--- src/rtl/uart_pkg.sv ---
// rtl/uart_pkg.sv - shared UART frame definitions for the receiver and transmitter
// Purpose: receiver state encoding, frame geometry constants and the parity helper.
// Ports: none (package).
package uart_pkg;

  typedef enum logic [2:0] {
    IDLE,
    START,
    DATA,
    PARITY,
    STOP1,
    STOP2,
    DONE
  } rx_state_t;

  localparam int DATA_BITS  = 8;
  localparam int STOP_BITS  = 2;
  localparam int FRAME_BITS = 12;

  // Even parity: XOR of all data bits, so data plus parity has an even count of ones.
  function automatic logic even_parity(input logic [DATA_BITS-1:0] data);
    return ^data;
  endfunction

endpackage

--- src/rtl/uart_rx_sync.sv ---
// rtl/uart_rx_sync.sv - metastability synchronizer for the asynchronous serial line
// Purpose: passes rx_in through SYNC_STAGES flops; flops reset to 1 so the line looks idle.
// Ports:
//   clk    in  1  system clock
//   rst_n  in  1  asynchronous active-low reset
//   rx_in  in  1  raw serial line, asynchronous to clk
//   rx_s   out 1  synchronized serial line
module uart_rx_sync #(
  parameter int SYNC_STAGES = 2
) (
  input  logic clk,
  input  logic rst_n,
  input  logic rx_in,
  output logic rx_s
);

  logic [SYNC_STAGES-1:0] chain;

  always_ff @(posedge clk or negedge rst_n) begin
    if (!rst_n) begin
      chain <= '1;
    end else begin
      chain <= {chain[SYNC_STAGES-2:0], rx_in};
    end
  end

  assign rx_s = chain[SYNC_STAGES-1];

endmodule

--- src/rtl/uart_receiver.sv ---
// rtl/uart_receiver.sv - 12-bit UART frame receiver (start, 8 data LSB first, even parity, 2 stop)
// Purpose: recovers the byte, checks parity and framing, strobes data_valid for one cycle.
// Ports:
//   clk         in  1  system clock, rising edge
//   rst_n       in  1  asynchronous active-low reset
//   rx_in       in  1  serial line, idle high, asynchronous to clk
//   data_out    out 8  last received byte, held until the next frame completes
//   data_valid  out 1  one-cycle pulse per completed frame (errors included)
//   parity_err  out 1  received parity bit disagrees with the data, updated with data_valid
//   frame_err   out 1  a stop bit was sampled low, updated with data_valid
//   busy        out 1  receiver is not idle
module uart_receiver
  import uart_pkg::*;
#(
  parameter int CLKS_PER_BIT = 5208,
  parameter int SYNC_STAGES  = 2
) (
  input  logic       clk,
  input  logic       rst_n,
  input  logic       rx_in,
  output logic [7:0] data_out,
  output logic       data_valid,
  output logic       parity_err,
  output logic       frame_err,
  output logic       busy
);

  localparam int CNT_W = $clog2(CLKS_PER_BIT);
  localparam logic [CNT_W-1:0] MID_CNT  = CNT_W'(CLKS_PER_BIT / 2 - 1);
  localparam logic [CNT_W-1:0] LAST_CNT = CNT_W'(CLKS_PER_BIT - 1);

  rx_state_t             state;
  logic                  rx_s;
  logic [CNT_W-1:0]      bit_cnt;
  logic [2:0]            idx;
  logic [DATA_BITS-1:0]  shreg;
  logic                  par_rx;
  logic                  ferr;
  logic                  bit_end;

  uart_rx_sync #(
    .SYNC_STAGES(SYNC_STAGES)
  ) u_sync (
    .clk   (clk),
    .rst_n (rst_n),
    .rx_in (rx_in),
    .rx_s  (rx_s)
  );

  // After START re-aligns bit_cnt at mid-bit, the wrap point lands mid-bit of every later bit.
  assign bit_end = (bit_cnt == LAST_CNT);

  assign busy = (state != IDLE);

  always_ff @(posedge clk or negedge rst_n) begin
    if (!rst_n) begin
      state      <= IDLE;
      bit_cnt    <= '0;
      idx        <= '0;
      shreg      <= '0;
      par_rx     <= 1'b0;
      ferr       <= 1'b0;
      data_out   <= '0;
      data_valid <= 1'b0;
      parity_err <= 1'b0;
      frame_err  <= 1'b0;
    end else begin
      data_valid <= 1'b0;
      case (state)
        IDLE: begin
          bit_cnt <= '0;
          if (!rx_s) begin
            state <= START;
          end
        end

        START: begin
          if (bit_cnt == MID_CNT) begin
            bit_cnt <= '0;
            idx     <= '0;
            ferr    <= 1'b0;
            // A line already back high at mid-bit was a glitch, not a start bit.
            state   <= rx_s ? IDLE : DATA;
          end else begin
            bit_cnt <= bit_cnt + CNT_W'(1);
          end
        end

        DATA: begin
          bit_cnt <= bit_end ? '0 : bit_cnt + CNT_W'(1);
          if (bit_end) begin
            shreg[idx] <= rx_s;
            idx        <= idx + 3'd1;
            if (idx == 3'd7) begin
              state <= PARITY;
            end
          end
        end

        PARITY: begin
          bit_cnt <= bit_end ? '0 : bit_cnt + CNT_W'(1);
          if (bit_end) begin
            par_rx <= rx_s;
            state  <= STOP1;
          end
        end

        STOP1: begin
          bit_cnt <= bit_end ? '0 : bit_cnt + CNT_W'(1);
          if (bit_end) begin
            if (!rx_s) begin
              ferr <= 1'b1;
            end
            state <= STOP2;
          end
        end

        STOP2: begin
          bit_cnt <= bit_end ? '0 : bit_cnt + CNT_W'(1);
          if (bit_end) begin
            if (!rx_s) begin
              ferr <= 1'b1;
            end
            state <= DONE;
          end
        end

        DONE: begin
          data_out   <= shreg;
          parity_err <= par_rx ^ even_parity(shreg);
          frame_err  <= ferr;
          data_valid <= 1'b1;
          bit_cnt    <= '0;
          state      <= IDLE;
        end

        default: begin
          state <= IDLE;
        end
      endcase
    end
  end

endmodule

--- config.mk ---
export PLATFORM = asap7
export DESIGN_NAME = uart_receiver
export DESIGN_NICKNAME = d
export VERILOG_FILES = /design/src/rtl/uart_pkg.sv /design/src/rtl/uart_rx_sync.sv /design/src/rtl/uart_receiver.sv
export SDC_FILE = /design/constraint.sdc
export NUM_CORES = 1
export LEC_CHECK = 0
export BUFFER_PORTS_ARGS = -buffer_cell BUFx3_ASAP7_75t_R
export CORE_ASPECT_RATIO = 1.4
export CORE_UTILIZATION = 50
export CORNER = TC
export DETAILED_ROUTE_END_ITERATION = 16
export GPL_TIMING_DRIVEN = 0
export PLACE_DENSITY = 0.7
export SETUP_SLACK_MARGIN = 15.0
export SYNTH_ARGS = -nofsm -noshare
export SYNTH_HDL_FRONTEND = slang
export SYNTH_SLANG_ARGS = --single-unit
--- constraint.sdc ---
# times in ps, capacitances in fF
create_clock -name clk -period 760 [get_ports clk]
set_input_delay 76 -clock clk [delete_from_list [all_inputs] [get_ports clk]]
set_output_delay 76 -clock clk [all_outputs]
set_load 3 [all_outputs]
--- asap7_excerpts/config.mk ---
# Excerpt of asap7/config.mk
# A value set with ?= is a default, which the design's own settings replace.
export DONT_USE_CELLS          = *x1p*_ASAP7* *xp*_ASAP7*
export DONT_USE_CELLS          += SDF* ICG*
export MIN_ROUTING_LAYER       ?= M2
export MIN_CLK_ROUTING_LAYER   ?= M4
export MAX_ROUTING_LAYER       ?= M7
--- asap7_excerpts/tech.lef ---
# Excerpt of asap7/lef/asap7_tech_1x_201209.lef
LAYER M1
  TYPE ROUTING ;
  DIRECTION VERTICAL ;
  PITCH 0.036 ;
  WIDTH 0.018 ;
END M1
LAYER M2
  TYPE ROUTING ;
  DIRECTION HORIZONTAL ;
  WIDTH 0.018 ;
  PITCH 0.045 0.036 ;
END M2
LAYER M3
  TYPE ROUTING ;
  DIRECTION VERTICAL ;
  PITCH 0.036 ;
  WIDTH 0.018 ;
END M3
LAYER M4
  TYPE ROUTING ;
  DIRECTION HORIZONTAL ;
  PITCH 0.048 ;
  WIDTH 0.024 ;
END M4
LAYER M5
  TYPE ROUTING ;
  DIRECTION VERTICAL ;
  PITCH 0.048 ;
  WIDTH 0.024 ;
END M5
LAYER M6
  TYPE ROUTING ;
  DIRECTION HORIZONTAL ;
  PITCH 0.064 ;
  WIDTH 0.032 ;
END M6
LAYER M7
  TYPE ROUTING ;
  DIRECTION VERTICAL ;
  PITCH 0.064 ;
  WIDTH 0.032 ;
  TYPE ROUTING ;
  DIRECTION VERTICAL ;
END M7
# Excerpt of asap7/lef/asap7sc7p5t_28_R_1x_220121a.lef
SITE asap7sc7p5t
  CLASS CORE ;
  SIZE 0.054 BY 0.270 ;
END asap7sc7p5t
--- asap7_excerpts/setRC.tcl ---
# Excerpt of asap7/setRC.tcl
# Resistance in kohm and capacitance in fF, per um of wire. Final timing uses extracted values instead.
set_layer_rc -layer M2 -resistance 4.62311E-02 -capacitance 1.84542E-01
set_layer_rc -layer M3 -resistance 3.63251E-02 -capacitance 1.53955E-01
set_layer_rc -layer M4 -resistance 2.03083E-02 -capacitance 1.89434E-01
set_layer_rc -layer M5 -resistance 1.93005E-02 -capacitance 1.71593E-01
set_layer_rc -layer M6 -resistance 1.18619E-02 -capacitance 1.76146E-01
set_layer_rc -layer M7 -resistance 1.25311E-02 -capacitance 1.47030E-01
set_wire_rc -signal -resistance 3.23151E-02 -capacitance 1.73323E-01
set_wire_rc -clock -resistance 5.13971E-02 -capacitance 1.44549E-01
--- asap7_excerpts/cells.lib ---
/* Excerpt of the cell library that the flow read, with its values unchanged. Cells: for some kinds
   of gate, the type with the most instances after synthesis (run 1). It also covers part of the
   worst setup path after layout (run 1). Delay tables are given for some arcs of that path, cut to
   the rows and columns near its slews and loads. Where several tables fit an arc's edges, the
   slowest sets its delay; tables that set no delay on this path are left out. All files have the
   units and conditions of the first. Everything else is left out. */
/* asap7/lib/NLDM/asap7sc7p5t_INVBUF_RVT_TT_nldm_220122.lib.gz */
library (asap7sc7p5t_INVBUF_RVT_TT_nldm_211120) {
  delay_model : table_lookup;
  capacitive_load_unit (1,ff);
  leakage_power_unit : "1pW";
  time_unit : "1ps";
  voltage_unit : "1V";
  nom_temperature : 25;
  nom_voltage : 0.7;
  operating_conditions (PVT_0P7V_25C) {
    process : 1;
    temperature : 25;
    voltage : 0.7;
  }
  cell (INVx1_ASAP7_75t_R) {
    area : 0.04374;
    leakage_power () {
      value : 51.1588;
    }
    pin (Y) {
      direction : output;
      function : "!A";
    }
    pin (A) {
      direction : input;
      capacitance : 0.619928;
      rise_capacitance : 0.619928;
      fall_capacitance : 0.619647;
    }
  }
}
/* asap7/lib/NLDM/asap7sc7p5t_SEQ_RVT_TT_nldm_220123.lib */
library (asap7sc7p5t_SEQ_RVT_TT_nldm_220123) {
  lu_table_template (delay_template_7x7) {
    variable_1 : input_net_transition;
    variable_2 : total_output_net_capacitance;
  }
  cell (DFFASRHQNx1_ASAP7_75t_R) {
    area : 0.37908;
    leakage_power () {
      value : 288.555;
    }
    pin (QN) {
      direction : output;
      function : "IQN";
      timing () {
        related_pin : "CLK";
        timing_sense : non_unate;
        timing_type : rising_edge;
        cell_fall (delay_template_7x7) {
          index_1 ("20, 40, 80");
          index_2 ("2.88, 5.76");
          values ( \
            "72.3062, 85.7377", \
            "77.9739, 91.4094", \
            "86.1947, 99.6339" \
          );
        }
      }
    }
    pin (CLK) {
      direction : input;
      capacitance : 0.462899;
      rise_capacitance : 0.462899;
      fall_capacitance : 0.461096;
    }
    pin (D) {
      direction : input;
      capacitance : 0.561679;
      rise_capacitance : 0.561679;
      fall_capacitance : 0.558755;
    }
    pin (RESETN) {
      direction : input;
      capacitance : 0.73979;
      rise_capacitance : 0.73979;
      fall_capacitance : 0.737324;
    }
    pin (SETN) {
      direction : input;
      capacitance : 1.07945;
      rise_capacitance : 1.07724;
      fall_capacitance : 1.07945;
    }
    ff (IQN,IQNN) {
      clear : "!SETN";
      clocked_on : "CLK";
      next_state : "!D";
      preset : "!RESETN";
    }
  }
}
/* asap7/lib/NLDM/asap7sc7p5t_SIMPLE_RVT_TT_nldm_211120.lib.gz */
library (asap7sc7p5t_SIMPLE_RVT_TT_nldm_211120) {
  lu_table_template (delay_template_7x7_x1) {
    variable_1 : input_net_transition;
    variable_2 : total_output_net_capacitance;
  }
  cell (AND2x4_ASAP7_75t_R) {
    area : 0.1458;
    pin (Y) {
      direction : output;
      function : "(A * B)";
      timing () {
        related_pin : "B";
        timing_sense : positive_unate;
        timing_type : combinational;
        cell_rise (delay_template_7x7_x1) {
          index_1 ("20, 40, 80");
          index_2 ("2.88, 5.76");
          values ( \
            "23.3771, 26.9482", \
            "28.2726, 31.9331", \
            "34.775, 38.4717" \
          );
        }
      }
    }
    pin (A) {
      direction : input;
      capacitance : 1.02282;
      rise_capacitance : 1.02282;
      fall_capacitance : 1.00014;
    }
    pin (B) {
      direction : input;
      capacitance : 0.986417;
      rise_capacitance : 0.98545;
      fall_capacitance : 0.986417;
    }
  }
  cell (NAND2x1_ASAP7_75t_R) {
    area : 0.08748;
    leakage_power () {
      value : 91.2355;
    }
    pin (Y) {
      direction : output;
      function : "(!A) + (!B)";
    }
    pin (A) {
      direction : input;
      capacitance : 0.990183;
      rise_capacitance : 0.990183;
      fall_capacitance : 0.953971;
    }
    pin (B) {
      direction : input;
      capacitance : 0.990331;
      rise_capacitance : 0.988843;
      fall_capacitance : 0.990331;
    }
  }
  cell (OR5x1_ASAP7_75t_R) {
    area : 0.11664;
    pin (Y) {
      direction : output;
      function : "(A) + (B) + (C) + (D) + (E)";
      timing () {
        related_pin : "D";
        timing_sense : positive_unate;
        timing_type : combinational;
        cell_fall (delay_template_7x7_x1) {
          index_1 ("20, 40");
          index_2 ("2.88, 5.76, 11.52");
          values ( \
            "59.6515, 71.5095, 92.0576", \
            "63.1926, 75.0521, 95.6129" \
          );
        }
      }
      timing () {
        related_pin : "E";
        timing_sense : positive_unate;
        timing_type : combinational;
        cell_fall (delay_template_7x7_x1) {
          index_1 ("20, 40");
          index_2 ("0.72, 1.44, 2.88");
          values ( \
            "48.4148, 52.9409, 60.2208", \
            "51.6454, 56.1852, 63.4548" \
          );
        }
      }
    }
    pin (A) {
      direction : input;
      capacitance : 0.516661;
      rise_capacitance : 0.516661;
      fall_capacitance : 0.515297;
    }
    pin (B) {
      direction : input;
      capacitance : 0.469667;
      rise_capacitance : 0.458156;
      fall_capacitance : 0.469667;
    }
    pin (C) {
      direction : input;
      capacitance : 0.468006;
      rise_capacitance : 0.456165;
      fall_capacitance : 0.468006;
    }
    pin (D) {
      direction : input;
      capacitance : 0.468636;
      rise_capacitance : 0.457041;
      fall_capacitance : 0.468636;
    }
    pin (E) {
      direction : input;
      capacitance : 0.505944;
      rise_capacitance : 0.493509;
      fall_capacitance : 0.505944;
    }
  }
  cell (XNOR2x1_ASAP7_75t_R) {
    area : 0.17496;
    pin (Y) {
      direction : output;
      function : "(A * B) + (!A * !B)";
      timing () {
        related_pin : "B";
        timing_sense : negative_unate;
        timing_type : combinational;
        when : "!A";
        cell_rise (delay_template_7x7_x1) {
          index_1 ("10, 20, 40");
          index_2 ("0.72, 1.44, 2.88");
          values ( \
            "11.5028, 14.4283, 20.1253", \
            "13.9732, 17.0987, 22.7931", \
            "17.5456, 21.2578, 27.8276" \
          );
        }
      }
    }
    pin (A) {
      direction : input;
      capacitance : 1.51956;
      rise_capacitance : 1.48636;
      fall_capacitance : 1.51956;
    }
    pin (B) {
      direction : input;
      capacitance : 1.51635;
      rise_capacitance : 1.50544;
      fall_capacitance : 1.51635;
    }
  }
}
-- Word level (Yosys, flattened, before mapping)
Index checks and enable logic that the tools add are counted.
Widths: inputs -> output; s select.
- register bits: 42
- logic and storage cells: 72
- output and inout port bits: 12
- input port bits: 3
- $lt $le $gt $ge: 2
- equality and inequality tests: 18
- bitwise operators: 1
- multiplexer cells: 23
- reductions and logical operators: 15
- add/subtract/negate cells: 2
- operators by type and width (operator ; number):
    $pmux 13 s3 ; 1
    $mux 3 ; 9
    $mux 13 ; 2
    $pmux 3 s6 ; 1
    $ne 2x2->1 const B ; 8
    $add 13x1->13 const B ; 1
    $eq 13x12->1 const B ; 1
    $eq 13x13->1 const B ; 1
    $eq 3x3->1 const B ; 4
    $bwmux 8 ; 1
    $reduce_xor 8->1 ; 1
    $reduce_and 7->1 ; 1
    $eq 3x2->1 const B ; 2
    $pmux 3 s2 ; 1
    $reduce_bool 3->1 ; 2
    $mux 1 ; 5
    $lt 3x4->1 const B ; 1
    $reduce_and 2->1 ; 2
    $reduce_and 4->1 ; 1
    $reduce_bool 2->1 ; 2
    $reduce_or 2->1 ; 2
    $reduce_or 4->1 ; 1
    $add 3x1->3 const B ; 1
    $demux 1 s3 ; 1
    9 further kinds ; 9

-- Longest topological paths before layout
Gate-level depths: netlist (run 1).
- depth after elaboration: 5
- gate-level depth with buffers: 7
- mapped depth without buffers: 5

-- Cells and area by module
From an unflattened synthesis (run 1), not the netlist that was laid out.
- cells, all modules: 240
- area, all modules: 34.861 um2
- by module, submodules not included (module ; cells each ; sequential area each (um2) ; area each (um2) ; instances):
    uart_receiver ; 235 ; 15.163 ; 33.913 ; 1
    uart_rx_sync ; 5 ; 0.758 ; 0.948 ; 1

-- Least setup slack after synthesis (run 1)
No wires, ideal clock.
- kind: register to register
- start point: register bit_cnt[0]
- end point: register bit_cnt[11]
- data required time: 741.5 ps
- buffers on the path: 0
- setup time: 18.5 ps
- slack: 459.9 ps
- arrival: 281.6 ps
- cell stages (with the launch flop): 6
- period minus slack after synthesis: 300.1 ps
- cells stage by stage: DFFASRHQNx1 OR4x1 OR5x1 OR5x1 XNOR2x1 AND2x4
- cells in the longest elaborated chain, start to end: 3
- elaborated cells on any way between the ends: 6
- those cells by class: add/sub: 1; eq/ne: 2; mux: 3
- ends and longest elaborated chain (item ; RTL line ; RTL):
    start, declared ; uart_receiver.sv:34 ; logic [CNT_W-1:0] bit_cnt;
    start signal, assigned ; uart_receiver.sv:85 ; bit_cnt <= bit_cnt + CNT_W'(1);
    start signal, assigned ; uart_receiver.sv:90 ; bit_cnt <= bit_end ? '0 : bit_cnt + CNT_W'(1);
    start signal, assigned ; uart_receiver.sv:101 ; bit_cnt <= bit_end ? '0 : bit_cnt + CNT_W'(1);
    $add 13x1->13, or another cell as far along ; n/a ;
    $mux 13, on equally long branches ; n/a ;
    $pmux 13 s3 (*) ; uart_receiver.sv:69 ; case (state)
Mark *: on every way between the ends. The rest lies on a longest branch, timed or not.
A chain may end at the register's enable or synchronous reset.

-- Worst setup path in the final report (run 1)
Ends and elaborated chain as after synthesis.

-- Use of the excerpt's cells after synthesis (run 1)
- cells by type (cell type ; number ; area (um2)):
    DFFASRHQNx1 ; 42 ; 15.921
    NAND2x1 ; 26 ; 2.274
    INVx1 ; 24 ; 1.050
    OR5x1 ; 10 ; 1.166
    XNOR2x1 ; 1 ; 0.175
    AND2x4 ; 1 ; 0.146
    types not in the excerpt (26) ; 127 ; 13.326
    total ; 231 ; 34.059

-- Cell delays on the worst setup path of the routed design (run 1)
Loads are pin plus wire capacitance. Wire resistance can move a delay away from a plain table lookup.
- kind: register to register
- launch clock arrival: 54.4 ps
- arcs (cell type ; arc ; transitions ; input wire delay (ps) ; slew at the input (ps) ; load (fF) ; arc delay (ps)):
    DFFASRHQNx1 ; CLK->QN ; rise->fall ; 0.0 ; 38.8 ; 4.82 ; 86.4
    OR4x1 ; A->Y ; fall->fall ; 0.5 ; 53.6 ; 3.99 ; 58.4
    OR5x1 ; D->Y ; fall->fall ; 0.4 ; 38.4 ; 3.14 ; 63.8
    OR5x1 ; E->Y ; fall->fall ; 0.3 ; 34.8 ; 2.40 ; 60.0
    XNOR2x1 ; B->Y ; fall->rise ; 0.3 ; 29.3 ; 1.22 ; 18.0
    AND2x4 ; B->Y ; rise->rise ; 0.1 ; 21.8 ; 0.63 ; 21.0
- arrival: 363.7 ps
- data required time: 798.1 ps
- slack: 434.4 ps

==> metrics.md, run 1 <==
| Metric | Value |
|---|---|
| Status | `finished, final reports clean` |
| Power density over the cells | `roughly 1800 nW/um2` |
| Pin count of the biggest net entering global routing | `43` |
| Data arrival time of the worst path | `~360 ps` |
| Startpoint Class | `flip-flop` |
| Max-cap violations | `0` |
| Sw frac | `0.347` |
| Worst path slowest cell | `DFFASRHQNx1` |
| Largest family of logic cells by synthesized area | `simple AND/OR/NAND/NOR gates` |
| Crit path capture | `bit_cnt[11]` |
| Share of power burned in registers | `0.519` |
| R2r worst-path depth | `5` |
| Row count | `35` |
| Full die area | `106 um2` |
| Detail Route Antenna Nets | `0` |
| Fin nets | `296` |
| Int Pwr | `~0.047 mW` |
| Levels on crit path | `5` |
| Logic pwr share | `0.050` |
| Reg2Reg Setup Slack | `roughly 430 ps` |
| TritonCTS clock tree | `done` |
| Number of port buffers | `14` |
| Headroom to the max-slew limit | `0.561` |
| Hold Path Class | `input port to flip-flop` |
| Number of synthesized register bits | `between 40 and 50` |
| Number of setup violations in the final report | `0` |
| Clock-pin slew on the worst setup and hold paths | `roughly 39 ps` |
| Worst-Margin Slew | `between 100 and 150 ps` |
| Post-cts resize count | `0` |
| Final Non-Filler Cells | `364` |
| Detailed-route DRC error count | `0` |
| Vias per Instance | `roughly 6` |
| Avg Cell Area, Syn | `approximately 0.15 um2` |
| Most used cell, CP | `OR5x1` |
| Final hold vios | `0` |
| Clock network fraction of total power | `0.431` |
| Setup TNS | `0 ps` |
| Die X-Extent | `around 9 um` |
| N_diodes | `0` |
| Vias | `~2200` |
| Fin crit share | `0.428` |
| Placed Area | `between 30 and 40 um2` |
| Final Cell Area | `around 40 um2` |
| Crit end category | `flip-flop` |
| Drt initial violations | `52` |
| Number of global-route vias before repair | `about 2000` |
| Cell count after synthesis | `231` |
| Area added between synthesis and finish | `16.6%` |
| Initial Util | `0.521` |
| Share of cells above drive strength 1 | `0.282` |
| Cell Area, Synth | `between 30 and 40 um2` |
| GP Congestion | `~0.53` |
| Net switching power | `0.0248 mW` |
| Worst path bufs/invs | `0` |
| Worst flop-to-flop path endpoint | `bit_cnt[11]` |
| XOR/XNOR share of the synthesized area | `0.0711` |
| CTS Buffer Depth | `2` |
| Adder-Cell Fraction of Synth Area | `0` |
| Ports | `15` |
| CTS Buf Count | `5` |
| Clk_skew | `just under 6 ps` |
| Core area | `65.3 um2` |
| Worst R2R Start | `bit_cnt[0]` |
| First-pass GRT wire length | `roughly 900 um` |
| Final Max Tran Viols | `0` |
| Crit path time final | `~330 ps` |
| LEAKAGE | `approximately 32 nW` |
| WL/cell | `1.49 um` |
| Critical Path Fanout Max | `6` |
| Cell family with most CP delay | `simple AND/OR/NAND/NOR gates` |
| 1st-pass router iterations | `3` |
| RSZ-0062 raised after global routing | `false` |
| Seq/Total Area, Yosys | `0.467` |
| Worst Setup SP | `bit_cnt[0]` |
| Root buf cell | `BUFx2` |
| Postcts setup bufs | `0` |
| Syn. warnings | `1` |
| GRT overflow | `0` |
| GRT Total Usage | `0.0671` |
| Synth unique cells | `32` |
| Compound-Gate Fraction of Synth Area | `0.133` |
| Worst VDD drop | `approximately 0.00079 V` |
| Critical-path cell list | `OR4x1 -> OR5x1 -> OR5x1 -> XNOR2x1 -> AND2x4` |
| Post-Route WL | `542 um` |
| Required time worst endpoint | `798 ps` |
| Simple-gate share of the synthesized area | `0.276` |
| Hold Buf Count CTS | `0` |
| Clock Latency Late Sink | `around 56 ps` |
| Clock sink count | `42` |
| # placed instances | `approximately 360` |
| Most frequent cells in the layout | `42 x DFFASRHQNx1, 42 x TIEHIx1, 26 x NAND2x1` |
| Fmax | `roughly 3100 MHz` |
| Post-DP HPWL | `~420 um` |
| H-tree depth | `2` |
| Worst Hold Slack | `roughly 14 ps` |
| Kind of critical path | `flip-flop to flip-flop` |
| CP peak stage delay | `86 ps` |
| Die Ht | `approximately 12 um` |
[power groups by stage]
| stage | logic, mW | registers [mW] | clock network (mW) |
|---|---|---|---|
| after global placement | 0.00354 | 0.0386 | 0 |
| after floorplan | 0.00199 | 0.0386 | 0 |
| final | 0.00357 | 0.0372 | 0.0308 |
| after CTS | 0.00355 | 0.0372 | 0.0313 |
| after global routing | 0.00389 | 0.0372 | 0.0330 |
| after detailed placement | 0.00355 | 0.0387 | 0 |
[how the worst min path moves through the flow]
stage	cells after the start	startpoint	end
final	1	rx_in	u_sync.chain[0]
after global routing	1	rx_in	u_sync.chain[0]
after CTS	1	rx_in	u_sync.chain[0]
after detailed placement	1	u_sync.chain[0]	u_sync.chain[1]
after global placement	1	u_sync.chain[0]	u_sync.chain[1]
after floorplan	1	u_sync.chain[0]	u_sync.chain[1]
[sequential cells by signal, summed over array words and instances (netlist names), 2 cells and up]
name	count
bit_cnt	13
data_out	8
idx	3
shreg	8
state	3
u_sync.chain	2
[synth_stat cells]
library cell / count / share of area
DFFASRHQNx1: 42 / 0.47
NAND2x1: 26 / 0.067
INVx1: 24 / 0.031
OA21x2: 18 / 0.054
OR3x1: 14 / 0.036
AND3x1: 12 / 0.031
AND2x2: 11 / 0.028
OR5x1: 10 / 0.034
OAI21x1: 9 / 0.031
XNOR2x2: 9 / 0.042
OR4x1: 8 / 0.024
BUFx2: 6 / 0.013
OR2x2: 6 / 0.015
XOR2x2: 5 / 0.024
AND4x1: 4 / 0.012
AO21x1: 4 / 0.010
AOI21x1: 4 / 0.014
NOR2x1: 3 / 0.0077
AND5x1: 2 / 0.0068
NOR3x1: 2 / 0.0094
AND2x4: 1 / 0.0043
AO221x1: 1 / 0.0043
AO22x1: 1 / 0.0039
AO33x2: 1 / 0.0043
AOI22x1: 1 / 0.0043
BUFx3: 1 / 0.0026
BUFx4f: 1 / 0.0034
INVx2: 1 / 0.0017
OA211x2: 1 / 0.0034
OAI22x1: 1 / 0.0043
TIEHIx1: 1 / 0.0013
XNOR2x1: 1 / 0.0051
[logic make-up (layout without fill, tap and decap cells)]
logic type / after synthesis / after routing
buffers and inverters: 33 / 55
and+or+nand+nor: 99 / 99
xor gates and xnor gates: 15 / 15
AOI/OAI and AO/OA: 41 / 41
other: 1 / 42
DFF: 42 / 42
[area by class of cell]
class	instances	area [um2]
plain buffers	8	0.642
clock buffers	6	0.437
clock inverters	2	0.160
fillers	367	25.6
inverters	25	1.11
multi-input cells	155	16.3
flip-flops and latches	42	15.9
well taps	70	2.04
tie cells	42	1.84
repair buffers	14	1.22
[through the flow]
| step | setup slack [ps] | power, mW | utilization |
|---|---|---|---|
| finish | 434 | 0.0716 | 0.608 |
| global route | 430 | 0.0741 | 0.608 |
| CTS | 435 | 0.0721 | 0.608 |
| detailed placement | 445 | 0.0422 | 0.599 |
| global placement | 446 | 0.0422 | 0.599 |
| floorplan | 460 | 0.0406 | - |
[layer usage]
metal  routed length (um)  GRT usage  vias to the layer above
M1                      -          -                      877
M2                    190      0.123                     1225
M3                    310      0.161                       69
M4                     28     0.0180                       17
M5                     13     0.0203                        0
M6                      0          0                        0
M7                      0          0                        -
(Power assumes the default switching activity.)
==> inputs of run 2 (changes only) <==
PLACE_DENSITY = 0.72   (was 0.7)
clock period = 270 ps   (was 760 ps; I/O delays follow)
==> run 2 against run 1 <==
Net effect: the run now ends with setup timing unresolved; cell count is 8.2% higher; utilization is 5.9 points higher; worst hold slack worse by 13 ps; critical endpoint unchanged; largest cell class unchanged; largest power group is now clock; highest routed layer unchanged.
==> metrics.md, run 2 (synthesized netlist as in run 1, its figures left out) <==
| Metric | Value |
|---|---|
| Reg2Reg Setup Slack | `-24 ps` |
| Initial Util | `0.521` |
| TritonCTS clock tree | `done` |
| Worst Setup SP | `bit_cnt[1]` |
| Final hold vios | `0` |
| Area added between synthesis and finish | `28.0%` |
| Fmax | `about 3400 MHz` |
| Most used cell, CP | `OR5x1` |
| Worst flop-to-flop path endpoint | `bit_cnt[11]` |
| Headroom to the max-slew limit | `0.606` |
| Number of setup violations in the final report | `29` |
| Max-cap violations | `0` |
| Failing checks | `setup timing` |
| Clock-pin slew on the worst setup and hold paths | `35 ps` |
| CTS Buffer Depth | `2` |
| Row count | `35` |
| H-tree depth | `2` |
| Share of cells above drive strength 1 | `0.380` |
| Post-DP HPWL | `about 420 um` |
| Top flop regs | `bit_cnt (13), data_out (8), shreg (8)` |
| Final Non-Filler Cells | `slightly below 400` |
| N_diodes | `0` |
| Crit end category | `flip-flop` |
| GRT overflow | `0` |
| Number of flip-flops in the largest register | `13` |
| R2r worst-path depth | `5` |
| Root buf cell | `BUFx2` |
| Status | `complete, but fails checks` |
| M4 usage | `0.0188` |
| M2 wire length | `roughly 190 um` |
| RSZ-0062 raised after global routing | `true` |
| Kind of critical path | `flip-flop to flip-flop` |
| Critical-path cell list | `OR4x1 -> OR5x1 -> OR5x1 -> XNOR2x1 -> AND2x4` |
| Required time worst endpoint | `roughly 310 ps` |
| Die X-Extent | `8.98 um` |
| Final Core Density | `0.667` |
| GRT Total Usage | `0.0717` |
| Clk_skew | `5.47 ps` |
| M4 wire len | `between 30 and 40 um` |
| Clock sink count | `42` |
| Vias | `~2300` |
| CTS Buf Count | `5` |
| Worst VDD drop | `0.00246 V` |
| Filler Cell Count | `between 300 and 400` |
| Detail Route Antenna Nets | `0` |
| Grt M3 use | `0.178` |
| Worst Hold Slack | `approximately 1.2 ps` |
| LEAKAGE | `just over 40 nW` |
| Startpoint Class | `flip-flop` |
| Pin count of the biggest net entering global routing | `43` |
| Biggest register | `bit_cnt` |
| Data arrival time of the worst path | `about 330 ps` |
| Fin nets | `327` |
| Full die area | `about 110 um2` |
| Clock Latency Late Sink | `54 ps` |
| M2 Use GR | `0.129` |
| Final Cell Area | `~44 um2` |
| Power density over the cells | `approximately 5000 nW/um2` |
| WL M3 | `359 um` |
| Critical Path Fanout Max | `5` |
| Crit path time final | `just under 300 ps` |
| First-pass GRT wire length | `969 um` |
| Footprint of the multi-input gates | `about 17 um2` |
| GP Congestion | `~0.54` |
| Ports | `15` |
| WL/cell | `around 1.5 um` |
| Worst R2R Start | `bit_cnt[1]` |
| Busiest grt layer | `M3` |
| # placed instances | `between 300 and 400` |
| Number of global-route vias before repair | `2212` |
| Final Max Tran Viols | `0` |
| Most frequent cells in the layout | `42 x DFFASRHQNx1, 42 x TIEHIx1, 39 x BUFx3` |
| CP peak stage delay | `79 ps` |
| Placed Area | `roughly 39 um2` |
| Fin crit share | `1.09` |
| Number of port buffers | `14` |
| Detailed-route DRC error count | `0` |
| Core area | `about 65 um2` |
| Die Ht | `11.8 um` |
| Hold Path Class | `input port to async pin` |
| Vias per Instance | `5.89` |
| Setup ws final | `-24.4 ps` |
| Worst path slowest cell | `DFFASRHQNx1` |
| Drt initial violations | `41` |
| Worst-Margin Slew | `between 100 and 150 ps` |
| Register area | `between 15 and 20 um2` |
| 1st-pass router iterations | `3` |
| Post-Route WL | `between 500 and 600 um` |
| Crit path capture | `bit_cnt[11]` |
[run 2: cell count changes in the layout (fill, tap and decap cells not counted), moves of 2 or more]
cell / before / now
AND2x2: 11 / 8
NOR3x2: 0 / 2
BUFx4f: 1 / 3
NOR3x1: 2 / 0
INVx1: 24 / 20
BUFx3: 15 / 39
BUFx10: 0 / 2
AND2x4: 1 / 4
INVx2: 1 / 5
BUFx6f: 0 / 4
[run 2: worst min-delay path by stage]
| stage | startpoint | to | slack (ps) | depth (start not counted) |
|---|---|---|---|---|
| 6_report | rst_n | bit_cnt[2] | 1 | 2 |
| 5_1_grt | rst_n | bit_cnt[1] | 2 | 2 |
| 4_1_cts | rst_n | state[0] | 2 | 2 |
| 2_1_floorplan | rst_n | u_sync.chain[0] | 0.3 | 0 |
| 3_5_place_dp | rx_in | u_sync.chain[0] | 31 | 1 |
| 3_3_place_gp | rx_in | u_sync.chain[0] | 31 | 1 |
[run 2: per-layer routing]
layer,vias up,share of wire
M7,-,0
M5,0,0.017
M2,1302,0.32
M6,0,0
M4,11,0.052
M3,72,0.60
M1,937,-
[run 2: layout make-up]
class / count / share of cell area
timing repair buffer: 44 / 0.0897
sequential: 42 / 0.365
tie: 42 / 0.0422
multi-input combinational: 155 / 0.390
tap: 70 / 0.0468
clock buffer: 7 / 0.0177
buffer: 8 / 0.0201
timing repair inverter: 1 / 0.00134
inverter: 25 / 0.0271
[run 2: report_power, final]
part | total (mW) | internal [mW] | leakage, nW | switching, mW
sequential | 0.105 | 0.105 | 6.17 | 0.000221
clock | 0.106 | 0.0499 | 0.955 | 0.0564
combinational | 0.0110 | 0.00195 | 33.5 | 0.00898
total | 0.222 | 0.156 | 40.6 | 0.0656
[run 2: metrics by stage]
stage | power (mW) | setup WS (ps) | TNS (ps)
2_1_floorplan | 0.114 | -24.1 | -236
3_3_place_gp | 0.119 | -39.0 | -672
3_5_place_dp | 0.119 | -39.6 | -704
4_1_cts | 0.223 | -30.4 | -520
5_1_grt | 0.229 | -31.7 | -610
6_report | 0.222 | -24.4 | -395
[run 2: worst max-delay path: cells and delay by family (launching register included)]
| kind | cells | cell delay, ps |
|---|---|---|
| xor gates and xnor gates | 1 | 18 |
| DFF | 1 | 79 |
| and+or+nand+nor | 4 | 181 |
[run 2: timing repair]
item                       4_1_cts  5_1_grt
hold buffers                     4        0
setup buffers                   13       12
pin swaps                       20        6
cloned                           1        1
hold endpoints to repair        41        0
setup endpoints to repair       38       37
gates resized for setup         13        9
==> inputs of run 3 (changes only) <==
SETUP_SLACK_MARGIN = not set   (was 15.0)
SLEW_MARGIN = 0   (was not set)
==> run 3 against run 2 <==
Net effect: the flow still finishes with violations (setup timing); die area unchanged; wire length up 10%; flip-flop and latch count unchanged; utilization up 1.3 points; count of clock-buffer cells in the layout unchanged; critical endpoint is now shreg[2]; largest cell class unchanged; largest power group unchanged; highest routed layer unchanged.
==> metrics.md, run 3 (synthesized netlist as in run 1, its figures left out) <==
| Metric | Value |
|---|---|
| Register area | `roughly 16 um2` |
| Headroom to the max-slew limit | `0.558` |
| N_diodes | `0` |
| H-tree depth | `2` |
| Fin nets | `between 300 and 400` |
| Area added between synthesis and finish | `30.4%` |
| Biggest register | `bit_cnt` |
| Ports | `15` |
| CTS Buffer Depth | `2` |
| Kind of critical path | `flip-flop to flip-flop` |
| Worst VDD drop | `0.00188 V` |
| CTS Buf Count | `5` |
| LEAKAGE | `around 42 nW` |
| Fin crit share | `1.07` |
| Crit path time final | `~290 ps` |
| Full die area | `roughly 110 um2` |
| 1st-pass router iterations | `4` |
| Number of port buffers | `14` |
| Final Max Tran Viols | `0` |
| Filler Cell Count | `about 360` |
| Power density over the cells | `between 5000 and 6000 nW/um2` |
| Failing checks | `setup timing` |
| Required time worst endpoint | `slightly above 300 ps` |
| Core area | `about 65 um2` |
| WL M3 | `395 um` |
| M2 wire length | `between 200 and 250 um` |
| Number of setup violations in the final report | `21` |
| Most frequent cells in the layout | `49 x BUFx3, 42 x DFFASRHQNx1, 42 x TIEHIx1` |
| Detail Route Antenna Nets | `0` |
| Post-DP HPWL | `around 420 um` |
| Detailed-route DRC error count | `0` |
| Worst-Margin Slew | `roughly 140 ps` |
| Hold Path Class | `input port to async pin` |
| Cell family with most CP delay | `simple AND/OR/NAND/NOR gates` |
| Post-route total power | `0.229 mW` |
| Number of flip-flops in the largest register | `13` |
| DP Worst Slack | `-42.3 ps` |
| Die X-Extent | `around 9 um` |
| Commonest non-fill, non-tap cell in the layout | `BUFx3` |
| Final hold vios | `0` |
| Fmax | `approximately 3500 MHz` |
| Critical-path cell list | `OR4x1 -> OR3x2 -> OR5x1 -> NAND2x1 -> OA21x2` |
| Crit end category | `flip-flop` |
| Data arrival time of the worst path | `about 330 ps` |
| Vias | `~2500` |
| Clk_skew | `4.94 ps` |
| GP Congestion | `between 0.5 and 0.6` |
| Clock sink count | `42` |
| M4 wire len | `about 37 um` |
| RSZ-0062 raised after global routing | `true` |
| Top flop regs | `bit_cnt (13), data_out (8), shreg (8)` |
| Final Core Density | `0.680` |
| First-pass GRT wire length | `1.02 mm` |
| WL/cell | `1.62 um` |
| Setup TNS | `-214 ps` |
| Footprint of the multi-input gates | `between 15 and 20 um2` |
| Pin count of the biggest net entering global routing | `43` |
| Clock-pin slew on the worst setup and hold paths | `between 30 and 40 ps` |
| Startpoint Class | `flip-flop` |
| Post-Route WL | `656 um` |
| Drt initial violations | `29` |
| Critical Path Fanout Max | `8` |
| Row count | `35` |
| Setup ws final | `-19.5 ps` |
| Max-cap violations | `0` |
| GRT Total Usage | `0.0748` |
| GRT overflow | `0` |
| Die Ht | `11.8 um` |
| Worst path bufs/invs | `0` |
| Clock Latency Late Sink | `approximately 55 ps` |
| CP peak stage delay | `71 ps` |
| Share of cells above drive strength 1 | `0.396` |
| TritonCTS clock tree | `done` |
| Status | `complete, but fails checks` |
| Root buf cell | `BUFx2` |
| Number of global-route vias before repair | `between 2000 and 2500` |
| Initial Util | `0.521` |
| Vias per Instance | `about 6.1` |
| Worst path slowest cell | `DFFASRHQNx1` |
## run 3: changes by cell type in the layout (fill, tap and decap cells not counted), moves of 3 or more
| cell | previous run | this run |
|---|---|---|
| INVx2 | 5 | 2 |
| BUFx2 | 11 | 15 |
| BUFx4f | 3 | 0 |
| BUFx3 | 39 | 49 |
## run 3: layer usage
metal  track usage  part of all wire  vias up
M7               0                 0        -
M4          0.0160             0.056       14
M2           0.136              0.32     1406
M6               0                 0        0
M3           0.187              0.60      105
M5          0.0174             0.018        0
M1               -                 -      960
## run 3: final timing paths
check	from	to	cells past startpoint	slack, ps
max	bit_cnt[2]	shreg[2]	5	-20
min	rst_n	state[0]	3	11
max reg2reg	bit_cnt[2]	shreg[2]	5	-20
min reg2reg	u_sync.chain[0]	u_sync.chain[1]	1	44
max in group asynchronous	rst_n	u_sync.chain[1]	3	197
min in group clk	rx_in	u_sync.chain[0]	4	15
## run 3: metrics by stage
stage | cell area [um2] | instances | hold slack (ps)
finish | 44.4 | 406 | 10.8
global route | 44.4 | 406 | 11.0
CTS | 42.2 | 386 | 1.93
detailed placement | 39.1 | 356 | 31.1
global placement | 39.1 | 356 | 31.0
floorplan | 35.9 | 272 | 0.332
## run 3: what timing repair did
item	4_1_cts	5_1_grt
endpoints found under the setup margin	37	28
pin swaps	16	22
endpoints found under the hold margin	41	1
gates cloned	0	3
setup buffers	18	17
hold buffers	4	1
gates resized for setup	10	12
## run 3: report_power, final
part	leakage, nW	switching, mW	internal, mW	total, mW
combinational	35.2	0.00917	0.00213	0.0113
clock	1.03	0.0618	0.0514	0.113
sequential	6.17	0.000206	0.104	0.105
## run 3: cell type report
| type | instances | area share |
|---|---|---|
| tie | 42 | 0.0414 |
| clock buffer | 7 | 0.0174 |
| clock inverter | 1 | 0.00164 |
| multi-input combinational | 155 | 0.379 |
| timing repair buffer | 56 | 0.109 |
| buffer | 8 | 0.0200 |
| sequential | 42 | 0.359 |
| tap | 70 | 0.0460 |
| inverter | 25 | 0.0272 |
## run 3: worst register-to-register path: cells and delay by family, from the launching register on
kind | cells | stage delay [ps]
and+or+nand+nor | 4 | 181
AOI/OAI and AO/OA | 1 | 23
DFF | 1 | 71
